`config.mk`:
```
export PLATFORM = ihp-sg13g2
export DESIGN_NAME = pipe_stall_ctrl
export DESIGN_NICKNAME = d
export VERILOG_FILES = /design/src/rtl/pipe_stall_ctrl.sv
export SDC_FILE = /design/constraint.sdc
export NUM_CORES = 1
export LEC_CHECK = 0
export CAP_MARGIN = 20
export CORE_MARGIN = 25
export CORE_UTILIZATION = 61
export CTS_BUF_LIST = sg13g2_buf_16
export CTS_CLUSTER_DIAMETER = 40
export DETAILED_ROUTE_END_ITERATION = 10
export DONT_BUFFER_PORTS = 1
export GPL_ROUTABILITY_DRIVEN = 0
export PLACE_DENSITY = 0.9
export SYNTH_ARGS = -nofsm -noshare
export SYNTH_HDL_FRONTEND = slang
export SYNTH_SLANG_ARGS = --single-unit
export TNS_END_PERCENT = 100
```
`constraint.sdc`:
```
create_clock -name clk -period 2 [get_ports clk]
set_clock_uncertainty 0.05 [all_clocks]
set_input_delay 0.3 -clock clk [delete_from_list [all_inputs] [get_ports clk]]
set_output_delay 0.3 -clock clk [all_outputs]
set_load 0.03 [all_outputs]
```
`src/rtl/pipe_stall_ctrl.sv`:
```
// Pipeline stall/flush controller: merges per-stage stall requests, sequences
// exception/ERET flushes with a redirect PC, and tracks stall watchdog/statistics.
module pipe_stall_ctrl #(
   parameter int                STAGES  = 6,
   parameter int                NREQ    = 4,
   parameter int                ADDR_W  = 32,
   parameter logic [ADDR_W-1:0] EXC_VEC = ADDR_W'(32'h0000_0020),
   parameter int                TIMEOUT = 1024
) (
   input  logic              clk,
   input  logic              rst,
   input  logic [NREQ-1:0]   stallreq,
   input  logic              excp_valid,
   input  logic              excp_is_eret,
   input  logic [ADDR_W-1:0] epc,
   output logic [STAGES-1:0] stall,
   output logic              flush,
   output logic [ADDR_W-1:0] new_pc,
   output logic              stall_timeout,
   output logic [31:0]       stall_cycles
);

   localparam logic [0:0] RUN_ST   = 1'b0;
   localparam logic [0:0] FLUSH_ST = 1'b1;
   localparam int         RUN_W    = $clog2(TIMEOUT + 1);
   localparam logic [RUN_W-1:0] TMO_C = RUN_W'(TIMEOUT);

   logic [0:0]        r_state;
   logic              r_flush;
   logic [ADDR_W-1:0] r_new_pc;
   logic              r_timeout;
   logic [RUN_W-1:0]  r_stall_run;
   logic [31:0]       r_stall_cycles;
   logic [STAGES-1:0] w_stall;

   // Highest requester wins: it and everything upstream of it hold.
   always_comb begin
      w_stall = '0;
      if (!rst) begin
         w_stall = '0;
      end else if (r_state == FLUSH_ST) begin
         w_stall = '0;
      end else if (excp_valid) begin
         w_stall = {STAGES{1'b1}};
      end else begin
         for (int i = 0; i < NREQ; i++) begin
            if (stallreq[i]) begin
               w_stall = {STAGES{1'b1}} >> (STAGES - 2 - i);
            end else begin
               w_stall = w_stall;
            end
         end
      end
   end

   // RUN/FLUSH sequencing; the redirect target is latched on the freeze cycle.
   always_ff @(posedge clk or negedge rst) begin
      if (!rst) begin
         r_state  <= RUN_ST;
         r_flush  <= 1'b0;
         r_new_pc <= '0;
      end else if (r_state == FLUSH_ST) begin
         r_state  <= RUN_ST;
         r_flush  <= 1'b0;
         r_new_pc <= '0;
      end else if (excp_valid) begin
         r_state  <= FLUSH_ST;
         r_flush  <= 1'b1;
         r_new_pc <= excp_is_eret ? epc : EXC_VEC;
      end else begin
         r_state  <= RUN_ST;
         r_flush  <= 1'b0;
         r_new_pc <= '0;
      end
   end

   // Watchdog run length; the sticky flag is only released by a flush.
   always_ff @(posedge clk or negedge rst) begin
      if (!rst) begin
         r_stall_run <= '0;
         r_timeout   <= 1'b0;
      end else begin
         if (!w_stall[0]) begin
            r_stall_run <= '0;
         end else if (r_stall_run != TMO_C) begin
            r_stall_run <= r_stall_run + RUN_W'(1);
         end else begin
            r_stall_run <= r_stall_run;
         end

         if (r_state == FLUSH_ST) begin
            r_timeout <= 1'b0;
         end else if (w_stall[0] && (r_stall_run >= (TMO_C - RUN_W'(1)))) begin
            r_timeout <= 1'b1;
         end else begin
            r_timeout <= r_timeout;
         end
      end
   end

   // Saturating total of stalled cycles.
   always_ff @(posedge clk or negedge rst) begin
      if (!rst) begin
         r_stall_cycles <= 32'd0;
      end else if (w_stall[0] && (r_stall_cycles != 32'hFFFF_FFFF)) begin
         r_stall_cycles <= r_stall_cycles + 32'd1;
      end else begin
         r_stall_cycles <= r_stall_cycles;
      end
   end

   assign stall         = w_stall;
   assign flush         = r_flush;
   assign new_pc        = r_new_pc;
   assign stall_timeout = r_timeout;
   assign stall_cycles  = r_stall_cycles;

endmodule

```
; After elaboration in Yosys (flattened, before gate mapping)
; Index checks and enable logic that the tools add are counted.
[op_classes]
addsub = 2
order_cmp = 1
eq_ne = 3
n_mux = 16
reduce_logical = 3
[ops]
columns = op, count
row1 = $mux W32, 3
row2 = $mux W6, 6
row3 = $add A32 B1 Y32 const B, 1
row4 = $ne A32 B32 Y1 const B, 1
row5 = $mux W11, 2
row6 = $add A11 B1 Y11 const B, 1
row7 = $ge A11 B10 Y1 const B, 1
row8 = $ne A11 B11 Y1 const B, 1
row9 = $mux W1, 4
row10 = $logic_and A1 B1 Y1, 2
row11 = $mux W2, 1
row12 = $ne A2 B1 Y1 const B, 1
row13 = $reduce_bool A2 Y1, 1
[word_totals]
reg_bits = 77
input_bits = 40
output_inout_bits = 72
word_cells = 30

; Logic depth before layout (Yosys ltp)
; Gate-level depths: netlist of run 1.
[depth]
ltp_word = 10
depth_mapped = 8

; Worst setup path before layout of run 1
; No wires, ideal clock.
[synth_path]
kind = reg2reg
startpoint = register r_stall_cycles[6] (netlist: stall_cycles[6])
endpoint = register r_stall_cycles[23] (netlist: stall_cycles[23])
arrival_ns = 1.185
required_ns = 1.825
slack_ns = 0.640
stages_incl_launch_ff = 6
n_path_buf = 0
synth_period_minus_slack_ns = 1.360
path_cell_list = dfrbpq_1 -> nand3_1 -> or4_1 -> nor4_2 -> and4_1 -> xnor2_1
[synth_between]
elab_chain_cells = 2
[synth_rtl]
columns = element, line
row1 = "start, declared", 33  ; logic [31:0] r_stall_cycles;
row2 = "start signal, assigned", 106  ; r_stall_cycles <= r_stall_cycles + 32'd1;
row3 = "start signal, assigned", 108  ; r_stall_cycles <= r_stall_cycles;
row4 = "parallel branches: the longest is 2 deep, another holds $add A32 B1 Y32", -
; Several ways; the timed one is not identified.
; A chain may end at the register's enable or synchronous reset.

; Final worst setup path of run 1
[layout_path]
startpoint = register r_stall_cycles[6] (netlist: stall_cycles[6])
endpoint = register r_stall_cycles[28] (netlist: stall_cycles[28])
; Same word-level chain as after synthesis.

==> results_dict.tcl, run 1 <==
set metrics [dict create \
    power_density_nw_per_um2 615 \
    nets 346 \
    netlist_area_um2 5900 \
    cp.arrival_ns 1.69 \
    rr_worst_depth 5 \
    ios 112 \
    first_iter_violations 117 \
    p_leak_nw 213 \
    area_delta_synth_final_pct 13.0 \
    violations "fanout limit" \
    num_vias 1979 \
    antenna_found_initial 0 \
    synth_fp_nets 326 \
    syn_avg_cell_area_um2 20.6 \
    place_hpwl_um 8410 \
    layout.cells.non_filler 307 \
    tap_cells 0 \
    yosysTopAreaCellShare_pct 63.9 \
    period_share_pct 83.2 \
    crit_type "flop to flop" \
    h-tree-depth 4 \
    final.min_clock_period_ns 1.66 \
    synth.most_common_cell "dfrbpq_1" \
    yosysWarnings 1 \
    rr_endpoint "stall_cycles[28]$_DFFE_PN0P_" \
    cts.sinks 77 \
    dieArea_um2 22000 \
    yosysTopAreaCell "dfrbpq_1" \
    rsz0062_at_grt "no" \
    dr.pass1.iters 4 \
    ys_seq_elements 77 \
    drc_errors 0 \
    cts_root_buf "buf_16" \
    whs_ns 0.123 \
    cts_tree "done" \
    status "finished with violations" \
    ctsResizeCount 0 \
    critical_path.max_fanout 6 \
    syn_inst 286 \
    dp_cells 287 \
    placementRows 25 \
    gr-total-overflow 0 \
    viasPerCell 6.45 \
    die_x_um 148 \
    clkLatencyLatePin_ns 0.21 \
    ant_nets 0 \
    synthFlopType "dfrbpq_1" \
    n_antenna_cell 0 \
    cap_violations 0 \
    yosys-top-cells-area "dfrbpq_1 (64%), and2_1 (5.5%), xnor2_1 (4.4%)" \
    grt_max_degree 80 \
    rrSetupSlack_ns 0.34 \
    ys_seq_area_share_pct 63.9 \
    whs_path_depth 1 \
    clk_pin_slew_ns 0.02 \
    cp.required_ns 2.03 \
    portBuffers 0 \
    worstReg2RegStart "stall_cycles[6]$_DFFE_PN0P_" \
    hold-path-endpoint "new_pc[26]$_DFF_PN0_" \
    postCtsSetupRepairBufs 0 \
    tightest_slew_ns 0.322 \
    critPathLaunchType "flop" \
    min_from "epc[26]" \
    initial_core_util_pct 63.8 \
    wl_per_cell_um 34.4 \
    endpoint_kind "flop" \
    hold_path_class "input port to flop" \
    setup_tns_ns 0 \
    synthDistinctLibCells 29 \
    hold_viol 0 \
    dieHeight_um 148 \
    grt_pass1_vias 2125 \
    max_freq_ghz 0.601 \
    drive_gt1_share_pct 7.17 \
    drt_wl_total_um 10600 \
    slowest_delay_ns 0.32 \
    synth_top_cells_by_count "dfrbpq_1 (77), and2_1 (36), nor2_1 (23)" \
    clockBufferDepth 2 \
    finalSetupViolCount 0 \
    vdd_drop_max_mv 5.92 \
    fin_util_pct 72.1 \
    numCtsBuffers 17 \
    hold_buffers 0 \
    slew-limit-headroom_pct 87.2 \
    drv_fanout 1 \
    globalRouteTotalUtil_pct 6.85 \
    slowest_stage "nand4_1" \
    core-area_um2 9250 \
    grt_pass1_wl_um 16000 \
    crit_chain "nand3_1 -> nor4_2 -> nand4_1 -> nor3_1 -> xor2_1" \
    maxSlewViolCount 0 \
]
-- power breakdown --
group          internal [mW]  switching [mW]
Sequential              2.18           0.140
Clock                   1.23           0.469
Combinational         0.0456          0.0427
Total                   3.45           0.652
-- critical path: cells and delay by family, from the launching register on --
kind	cells	cell delay [ns]
AND/OR/NAND/NOR	4	1.04
flip-flops	1	0.31
XOR/XNOR	1	0.13
-- flip-flops by register name, summed over array words and instances (netlist names) --
signal	flops
stall_timeout	1
flush	1
new_pc	32
r_stall_run	11
stall_cycles	32
-- per-stage QoR --
| stage | worst slack [ns] | cell area (µm²) | total power [mW] |
|---|---|---|---|
| after floorplan | 0.640 | 5900 | 2.39 |
| after global placement | 0.443 | 5890 | 2.42 |
| after detailed placement | 0.353 | 5890 | 2.43 |
| after CTS | 0.333 | 6670 | 4.14 |
| after global routing | 0.148 | 6670 | 4.21 |
| final | 0.336 | 6670 | 4.11 |
-- layer usage --
layer / vias up / track usage [%] / share of wire [%] / wire [µm]
Metal5: - / 0 / 0 / 0
Metal2: 886 / 16.3 / 50 / 5330
Metal4: 0 / 0 / 1.7 / 177
Metal3: 32 / 11.6 / 48 / 5060
Metal1: 1061 / - / - / -
-- kinds of logic after synthesis --
kind of cell	synth area share, %
AO/OA/AOI/OAI	1.57
XOR/XNOR	8.60
buffers and inverters	2.92
flip-flops	63.9
multiplexers	0.922
AND/OR/NAND/NOR	22.1
-- how the worst max path moves through the flow --
stage / startpoint / end / slack [ns] / cells past startpoint
final: stall_cycles[6]$_DFFE_PN0P_ / stall_cycles[28]$_DFFE_PN0P_ / 0.34 / 5
after global routing: stall_cycles[6]$_DFFE_PN0P_ / stall_cycles[28]$_DFFE_PN0P_ / 0.15 / 5
after CTS: stall_cycles[6]$_DFFE_PN0P_ / stall_cycles[28]$_DFFE_PN0P_ / 0.33 / 5
after detailed placement: stall_cycles[6]$_DFFE_PN0P_ / stall_cycles[28]$_DFFE_PN0P_ / 0.35 / 5
after global placement: stall_cycles[6]$_DFFE_PN0P_ / stall_cycles[24]$_DFFE_PN0P_ / 0.44 / 5
after floorplan: stall_cycles[6]$_DFFE_PN0P_ / stall_cycles[23]$_DFFE_PN0P_ / 0.64 / 5
-- placed cells by master, fill, tap and decap left out --
cell type	count
xnor2_1	18
o21ai_1	2
and4_1	7
and2_1	36
xor2_1	17
nand2_1	13
nor4_1	10
or4_1	1
inv_1	14
dfrbpq_1	77
nand2b_1	4
inv_2	1
nand4_1	6
a21o_1	3
nor2b_1	2
buf_1	12
nor3_1	11
nand2_2	1
nor4_2	2
nor2_1	23
nand3_1	19
or2_1	1
or2_2	1
mux2_1	3
buf_16	17
a21oi_1	4
and3_1	2
-- cell type report --
cell class,count,area [µm²]
clock buffer,17,771
timing repair buffer,12,87.1
multi-input combinational,186,1960
clock inverter,3,16.3
inverter,12,67.1
sequential,77,3770
fill,366,2580
Note: power is estimated with default switching activity, not from simulation.
==> run 2, diff against run 1 <==
--- a/config.mk
+++ b/config.mk
@@ -7,13 +7,13 @@
 export LEC_CHECK = 0
 export CAP_MARGIN = 20
 export CORE_MARGIN = 25
-export CORE_UTILIZATION = 61
+export CORE_UTILIZATION = 55
 export CTS_BUF_LIST = sg13g2_buf_16
 export CTS_CLUSTER_DIAMETER = 40
 export DETAILED_ROUTE_END_ITERATION = 10
 export DONT_BUFFER_PORTS = 1
 export GPL_ROUTABILITY_DRIVEN = 0
-export PLACE_DENSITY = 0.9
+export PLACE_DENSITY = 0.86
 export SYNTH_ARGS = -nofsm -noshare
 export SYNTH_HDL_FRONTEND = slang
 export SYNTH_SLANG_ARGS = --single-unit
==> constraint.sdc (replaced) <==
create_clock -name clk -period 1.39 [get_ports clk]
set_clock_uncertainty 0.05 [all_clocks]
set_input_delay 0.2085 -clock clk [delete_from_list [all_inputs] [get_ports clk]]
set_output_delay 0.2085 -clock clk [all_outputs]
set_load 0.03 [all_outputs]
==> results_dict.tcl, run 2 (synthesis results as in run 1) <==
set metrics [dict create \
    initial_core_util_pct 56.3 \
    maxSlewViolCount 0 \
    h-tree-depth 4 \
    sw_frac_of_total_pct 16.1 \
    violations "fanout limit" \
    nets 387 \
    cp.arrival_ns 1.36 \
    num_vias 2076 \
    cts.sinks 77 \
    stdcell_area_um2 7020 \
    p_leak_nw 271 \
    setup_tns_ns 0 \
    layout.cells.non_filler 348 \
    antenna_found_initial 0 \
    min_from "epc[1]" \
    ant_nets 0 \
    drt_wl_total_um 11300 \
    tightest_slew_ns 0.309 \
    wl_metal2_um 5850 \
    cp.required_ns 1.41 \
    dpl_cell_area_um2 6180 \
    dieHeight_um 154 \
    fillers 450 \
    rr_worst_depth 6 \
    p_clk_share_pct 41.1 \
    wl_per_cell_um 32.4 \
    hold-path-endpoint "new_pc[1]$_DFF_PN0_" \
    cp_num_buf_inv 1 \
    die_x_um 154 \
    slowest_stage "and4_1" \
    critPathLaunchType "flop" \
    core-area_um2 10500 \
    dieArea_um2 23600 \
    slew-limit-headroom_pct 87.7 \
    clkLatencyLatePin_ns 0.21 \
    rr_endpoint "stall_cycles[24]$_DFFE_PN0P_" \
    period_share_pct 95.9 \
    first_iter_violations 110 \
    numCtsBuffers 17 \
    dr.pass1.iters 4 \
    area_delta_synth_final_pct 19.0 \
    wl_metal3_um 5350 \
    clockBufferDepth 2 \
    ios 112 \
    layout_commonest_cell "dfrbpq_1" \
    endpoint_kind "flop" \
    p_seq_share_pct 54.0 \
    cts_root_buf "buf_16" \
    grt_pass1_vias 2285 \
    drv_fanout 1 \
    whs_path_depth 1 \
    grt_pass1_wl_um 16900 \
    slowest_delay_ns 0.21 \
    final_cell_mix "dfrbpq_1 (77), buf_1 (45), and2_1 (36), nor2_1 (22), nand3_1 (19)" \
    dr_wl_metal4_um 67 \
    rrSetupSlack_ns 0.06 \
    power_density_nw_per_um2 847 \
    gr-total-overflow 0 \
    critical_path.max_fanout 5 \
    tap_cells 0 \
    drc_errors 0 \
    drive_gt1_share_pct 9.77 \
    critPathTopFamily "simple AND/OR/NAND/NOR gates" \
    grt_max_degree 80 \
    vdd_drop_max_mv 6.55 \
    dp_cells 326 \
    globalRouteTotalUtil_pct 6.69 \
    cts_tree "done" \
    status "finished with violations" \
    placementRows 27 \
    final.min_clock_period_ns 1.33 \
    n_antenna_cell 0 \
    worstReg2RegStart "stall_cycles[3]$_DFFE_PN0P_" \
    portBuffers 0 \
    internal-power_mw 4.99 \
    path_depth 6 \
    viasPerCell 5.97 \
    fin_util_pct 67.0 \
    max_freq_ghz 0.750 \
    combPwrFrac_pct 4.9 \
    crit_type "flop to flop" \
    crit_chain "and4_1 -> and3_2 -> nand4_1 -> buf_2 -> nor3_1 -> xor2_1" \
    hold_viol 0 \
    hold_path_class "input port to flop" \
    cap_violations 0 \
    finalSetupViolCount 0 \
    clk_pin_slew_ns 0.02 \
    p_sw_uw 958 \
    place_hpwl_um 8760 \
]
run 2: worst max-delay path by stage:
| stage | start | end | slack, ns |
|---|---|---|---|
| final | stall_cycles[3]$_DFFE_PN0P_ | stall_cycles[24]$_DFFE_PN0P_ | 0.06 |
| after global routing | stall_cycles[3]$_DFFE_PN0P_ | stall_cycles[24]$_DFFE_PN0P_ | -0.03 |
| after CTS | stall_cycles[14]$_DFFE_PN0P_ | stall_cycles[24]$_DFFE_PN0P_ | 0.01 |
| after detailed placement | stall_cycles[14]$_DFFE_PN0P_ | stall_cycles[27]$_DFFE_PN0P_ | 0.03 |
| after global placement | stall_cycles[14]$_DFFE_PN0P_ | stall_cycles[28]$_DFFE_PN0P_ | 0.1 |
| after floorplan | stall_cycles[6]$_DFFE_PN0P_ | stall_cycles[23]$_DFFE_PN0P_ | 0.03 |
run 2: worst reg2reg max path: stages, from the launching register on:
cell	delay, ns
dfrbpq_1	0.18
and4_1	0.21
and3_2	0.19
nand4_1	0.16
buf_2	0.14
nor3_1	0.12
xor2_1	0.15
run 2: metrics by stage:
step | power [mW] | setup slack (ns) | hold slack [ns]
after floorplan | 3.43 | 0.0295 | 0.234
after global placement | 3.52 | 0.0951 | 0.246
after detailed placement | 3.53 | 0.0347 | 0.246
after CTS | 5.97 | 0.0141 | 0.0178
after global routing | 6.09 | -0.0288 | 0.00422
final | 5.95 | 0.0574 | 0.0323
run 2: power by group through the flow:
| stage | registers, mW | logic [mW] | clock network, mW |
|---|---|---|---|
| finish | 3.21 | 0.293 | 2.45 |
| floorplan | 3.32 | 0.115 | 0 |
| CTS | 3.21 | 0.296 | 2.46 |
| detailed placement | 3.23 | 0.296 | 0 |
| global placement | 3.24 | 0.286 | 0 |
| global route | 3.22 | 0.319 | 2.55 |
run 2: cell type report:
cell class              instances  area [µm²]  share of cell area (%)
clock buffers                  17         771                    11.0
clock inverters                 3        16.3                   0.232
inverters                      12        67.1                   0.956
multi-input cells             186        1980                    28.2
flip-flops and latches         77        3770                    53.7
repair buffers                 53         415                    5.92
run 2: repair_timing:
item / CTS / global route
endpoints found under the setup margin: 0 / 24
hold endpoints to repair: 0 / 0
resized for setup: 0 / 8
hold buffers: 0 / 0
setup buffers: 0 / 2
run 2: per-layer routing:
metal	track usage [%]	share of wire, %	vias up
Metal5	0	0	-
Metal4	0.0193	0.59	0
Metal3	11.3	47	20
Metal2	15.9	52	918
Metal1	-	-	1138
==> run 3, diff against run 2 <==
--- a/config.mk
+++ b/config.mk
@@ -13,6 +13,7 @@
 export DETAILED_ROUTE_END_ITERATION = 10
 export DONT_BUFFER_PORTS = 1
 export GPL_ROUTABILITY_DRIVEN = 0
+export GPL_TIMING_DRIVEN = 0
 export PLACE_DENSITY = 0.86
 export SYNTH_ARGS = -nofsm -noshare
 export SYNTH_HDL_FRONTEND = slang
==> results_dict.tcl, run 3 (synthesis results as in run 1) <==
set metrics [dict create \
    status "finished with violations" \
    violations "fanout limit, setup timing" \
    wl_metal3_um 5610 \
    cap_violations 0 \
    critPathLaunchType "flop" \
    vdd_drop_max_mv 5.77 \
    finalSetupViolCount 21 \
    nets 376 \
    dieArea_um2 23600 \
    tightest_slew_ns 0.249 \
    ant_nets 0 \
    antenna_found_initial 0 \
    maxSlewViolCount 0 \
    layout_commonest_cell "dfrbpq_1" \
    whs_ns 0.0348 \
    placementRows 27 \
    crit_type "flop to flop" \
    die_x_um 154 \
    viasPerCell 6.46 \
    dr.pass1.iters 4 \
    hold_buffers 0 \
    core-area_um2 10500 \
    h-tree-depth 4 \
    setup_ws_ns -0.123 \
    cts_tree "done" \
    drive_gt1_share_pct 22.3 \
    dpl_cell_area_um2 5960 \
    drc_errors 0 \
    worstReg2RegStart "flush$_DFF_PN0_" \
    cts_root_buf "buf_16" \
    dieHeight_um 154 \
    stdcell_area_um2 7280 \
    drt_wl_total_um 12000 \
    wl_per_cell_um 35.6 \
    wl_metal2_um 5980 \
    p_total_mw 6.00 \
    drv_fanout 1 \
    area_delta_synth_final_pct 23.3 \
    endpoint_kind "flop" \
    period_share_pct 109 \
    rrSetupSlack_ns -0.12 \
    cp.arrival_ns 1.52 \
    clockBufferDepth 2 \
    startpoint "flush$_DFF_PN0_" \
    power_density_nw_per_um2 823 \
    n_antenna_cell 0 \
    dr_wl_metal4_um 412 \
    rsz0062_at_grt "yes" \
    critical_path.max_fanout 4 \
    place_hpwl_um 8400 \
    p_leak_nw 270 \
    portBuffers 0 \
    clk_pin_slew_ns 0.02 \
    final_cell_mix "dfrbpq_1 (56), and2_1 (36), buf_1 (28), dfrbpq_2 (21)" \
    cp.required_ns 1.40 \
    cp-endpoint "stall_cycles[19]$_DFFE_PN0P_" \
    numCtsBuffers 17 \
    hold_path_class "input port to flop" \
    grt_pass1_vias 2195 \
    final.min_clock_period_ns 1.51 \
    slew-limit-headroom_pct 90.1 \
    rr_endpoint "stall_cycles[19]$_DFFE_PN0P_" \
    max_freq_ghz 0.661 \
    tap_cells 0 \
    post-place-ws_ns -0.616 \
    gr-total-overflow 0 \
    hold_viol 0 \
    ios 112 \
    grt_max_degree 80 \
    grt_pass1_wl_um 17200 \
    initial_core_util_pct 56.3 \
    rr_worst_depth 11 \
    first_iter_violations 147 \
    cts.sinks 77 \
    clkLatencyLatePin_ns 0.21 \
    globalRouteTotalUtil_pct 6.76 \
    whs_path_depth 1 \
    num_vias 2176 \
]
==> run 3: cell types whose count changed in the layout (fill, tap and decap cells not counted), moves of 2 or more <==
cell	previous run	this run
nor4_2	3	9
nor3_1	10	5
buf_1	45	28
dfrbpq_1	77	56
nor2_1	22	20
nor4_1	9	3
nor3_2	1	6
buf_8	0	4
buf_16	17	20
dfrbpq_2	0	21
nor2_2	1	3
==> run 3: repair_timing <==
item,4_1_cts,5_1_grt
gates resized for setup,42,16
setup endpoints to repair,34,31
setup buffers,17,8
pin swaps,11,9
==> run 3: worst max-delay path, stage by stage (launching register included) <==
cell and delay [ns]:
dfrbpq_2 0.23, nand2b_1 0.12, a21o_1 0.15, buf_8 0.10
inv_8 0.02, buf_8 0.06, buf_16 0.07, buf_16 0.07
nand2_2 0.05, buf_1 0.10, nor3_1 0.18, xnor2_1 0.16
==> run 3: cell type report <==
| type | count | area, µm² |
|---|---|---|
| Inverter | 12 | 78.0 |
| Clock buffer | 17 | 771 |
| Multi-Input combinational cell | 186 | 2100 |
| Sequential cell | 77 | 3810 |
| Fill cell | 393 | 3200 |
| Buffer | 11 | 114 |
| Timing Repair Buffer | 31 | 394 |
| Clock inverter | 3 | 16.3 |
==> run 3: how the worst min path moves through the flow <==
| stage | startpoint | endpoint | slack [ns] |
|---|---|---|---|
| final | epc[18] | new_pc[18]$_DFF_PN0_ | 0.03 |
| after global routing | epc[17] | new_pc[17]$_DFF_PN0_ | 0.02 |
| after CTS | epc[20] | new_pc[20]$_DFF_PN0_ | 0.02 |
| after detailed placement | epc[28] | new_pc[28]$_DFF_PN0_ | 0.25 |
| after global placement | epc[28] | new_pc[28]$_DFF_PN0_ | 0.25 |
| after floorplan | r_stall_run[0]$_DFFE_PN0P_ | r_stall_run[0]$_DFFE_PN0P_ | 0.23 |
==> run 3: where the power goes <==
group | switching, mW | internal [mW]
clock | 0.693 | 1.77
combinational | 0.0764 | 0.106
sequential | 0.199 | 3.15
==> run 3: metrics by stage <==
stage | util, % | std cells | TNS, ns
global route | 69.5 | 337 | -3.26
detailed placement | 56.9 | 294 | -10.78
CTS | 68.1 | 331 | -0.768
global placement | 56.3 | 286 | -3.71
floorplan | - | 286 | 0
finish | 69.5 | 337 | -1.08
==> run 3: routing by layer <==
layer   GRT usage, %  vias up  share of wire [%]
Metal5             0        -                  0
Metal4        0.0578        0                3.4
Metal3          11.2       64                 47
Metal2          16.4      991                 50
Metal1             -     1121                  -
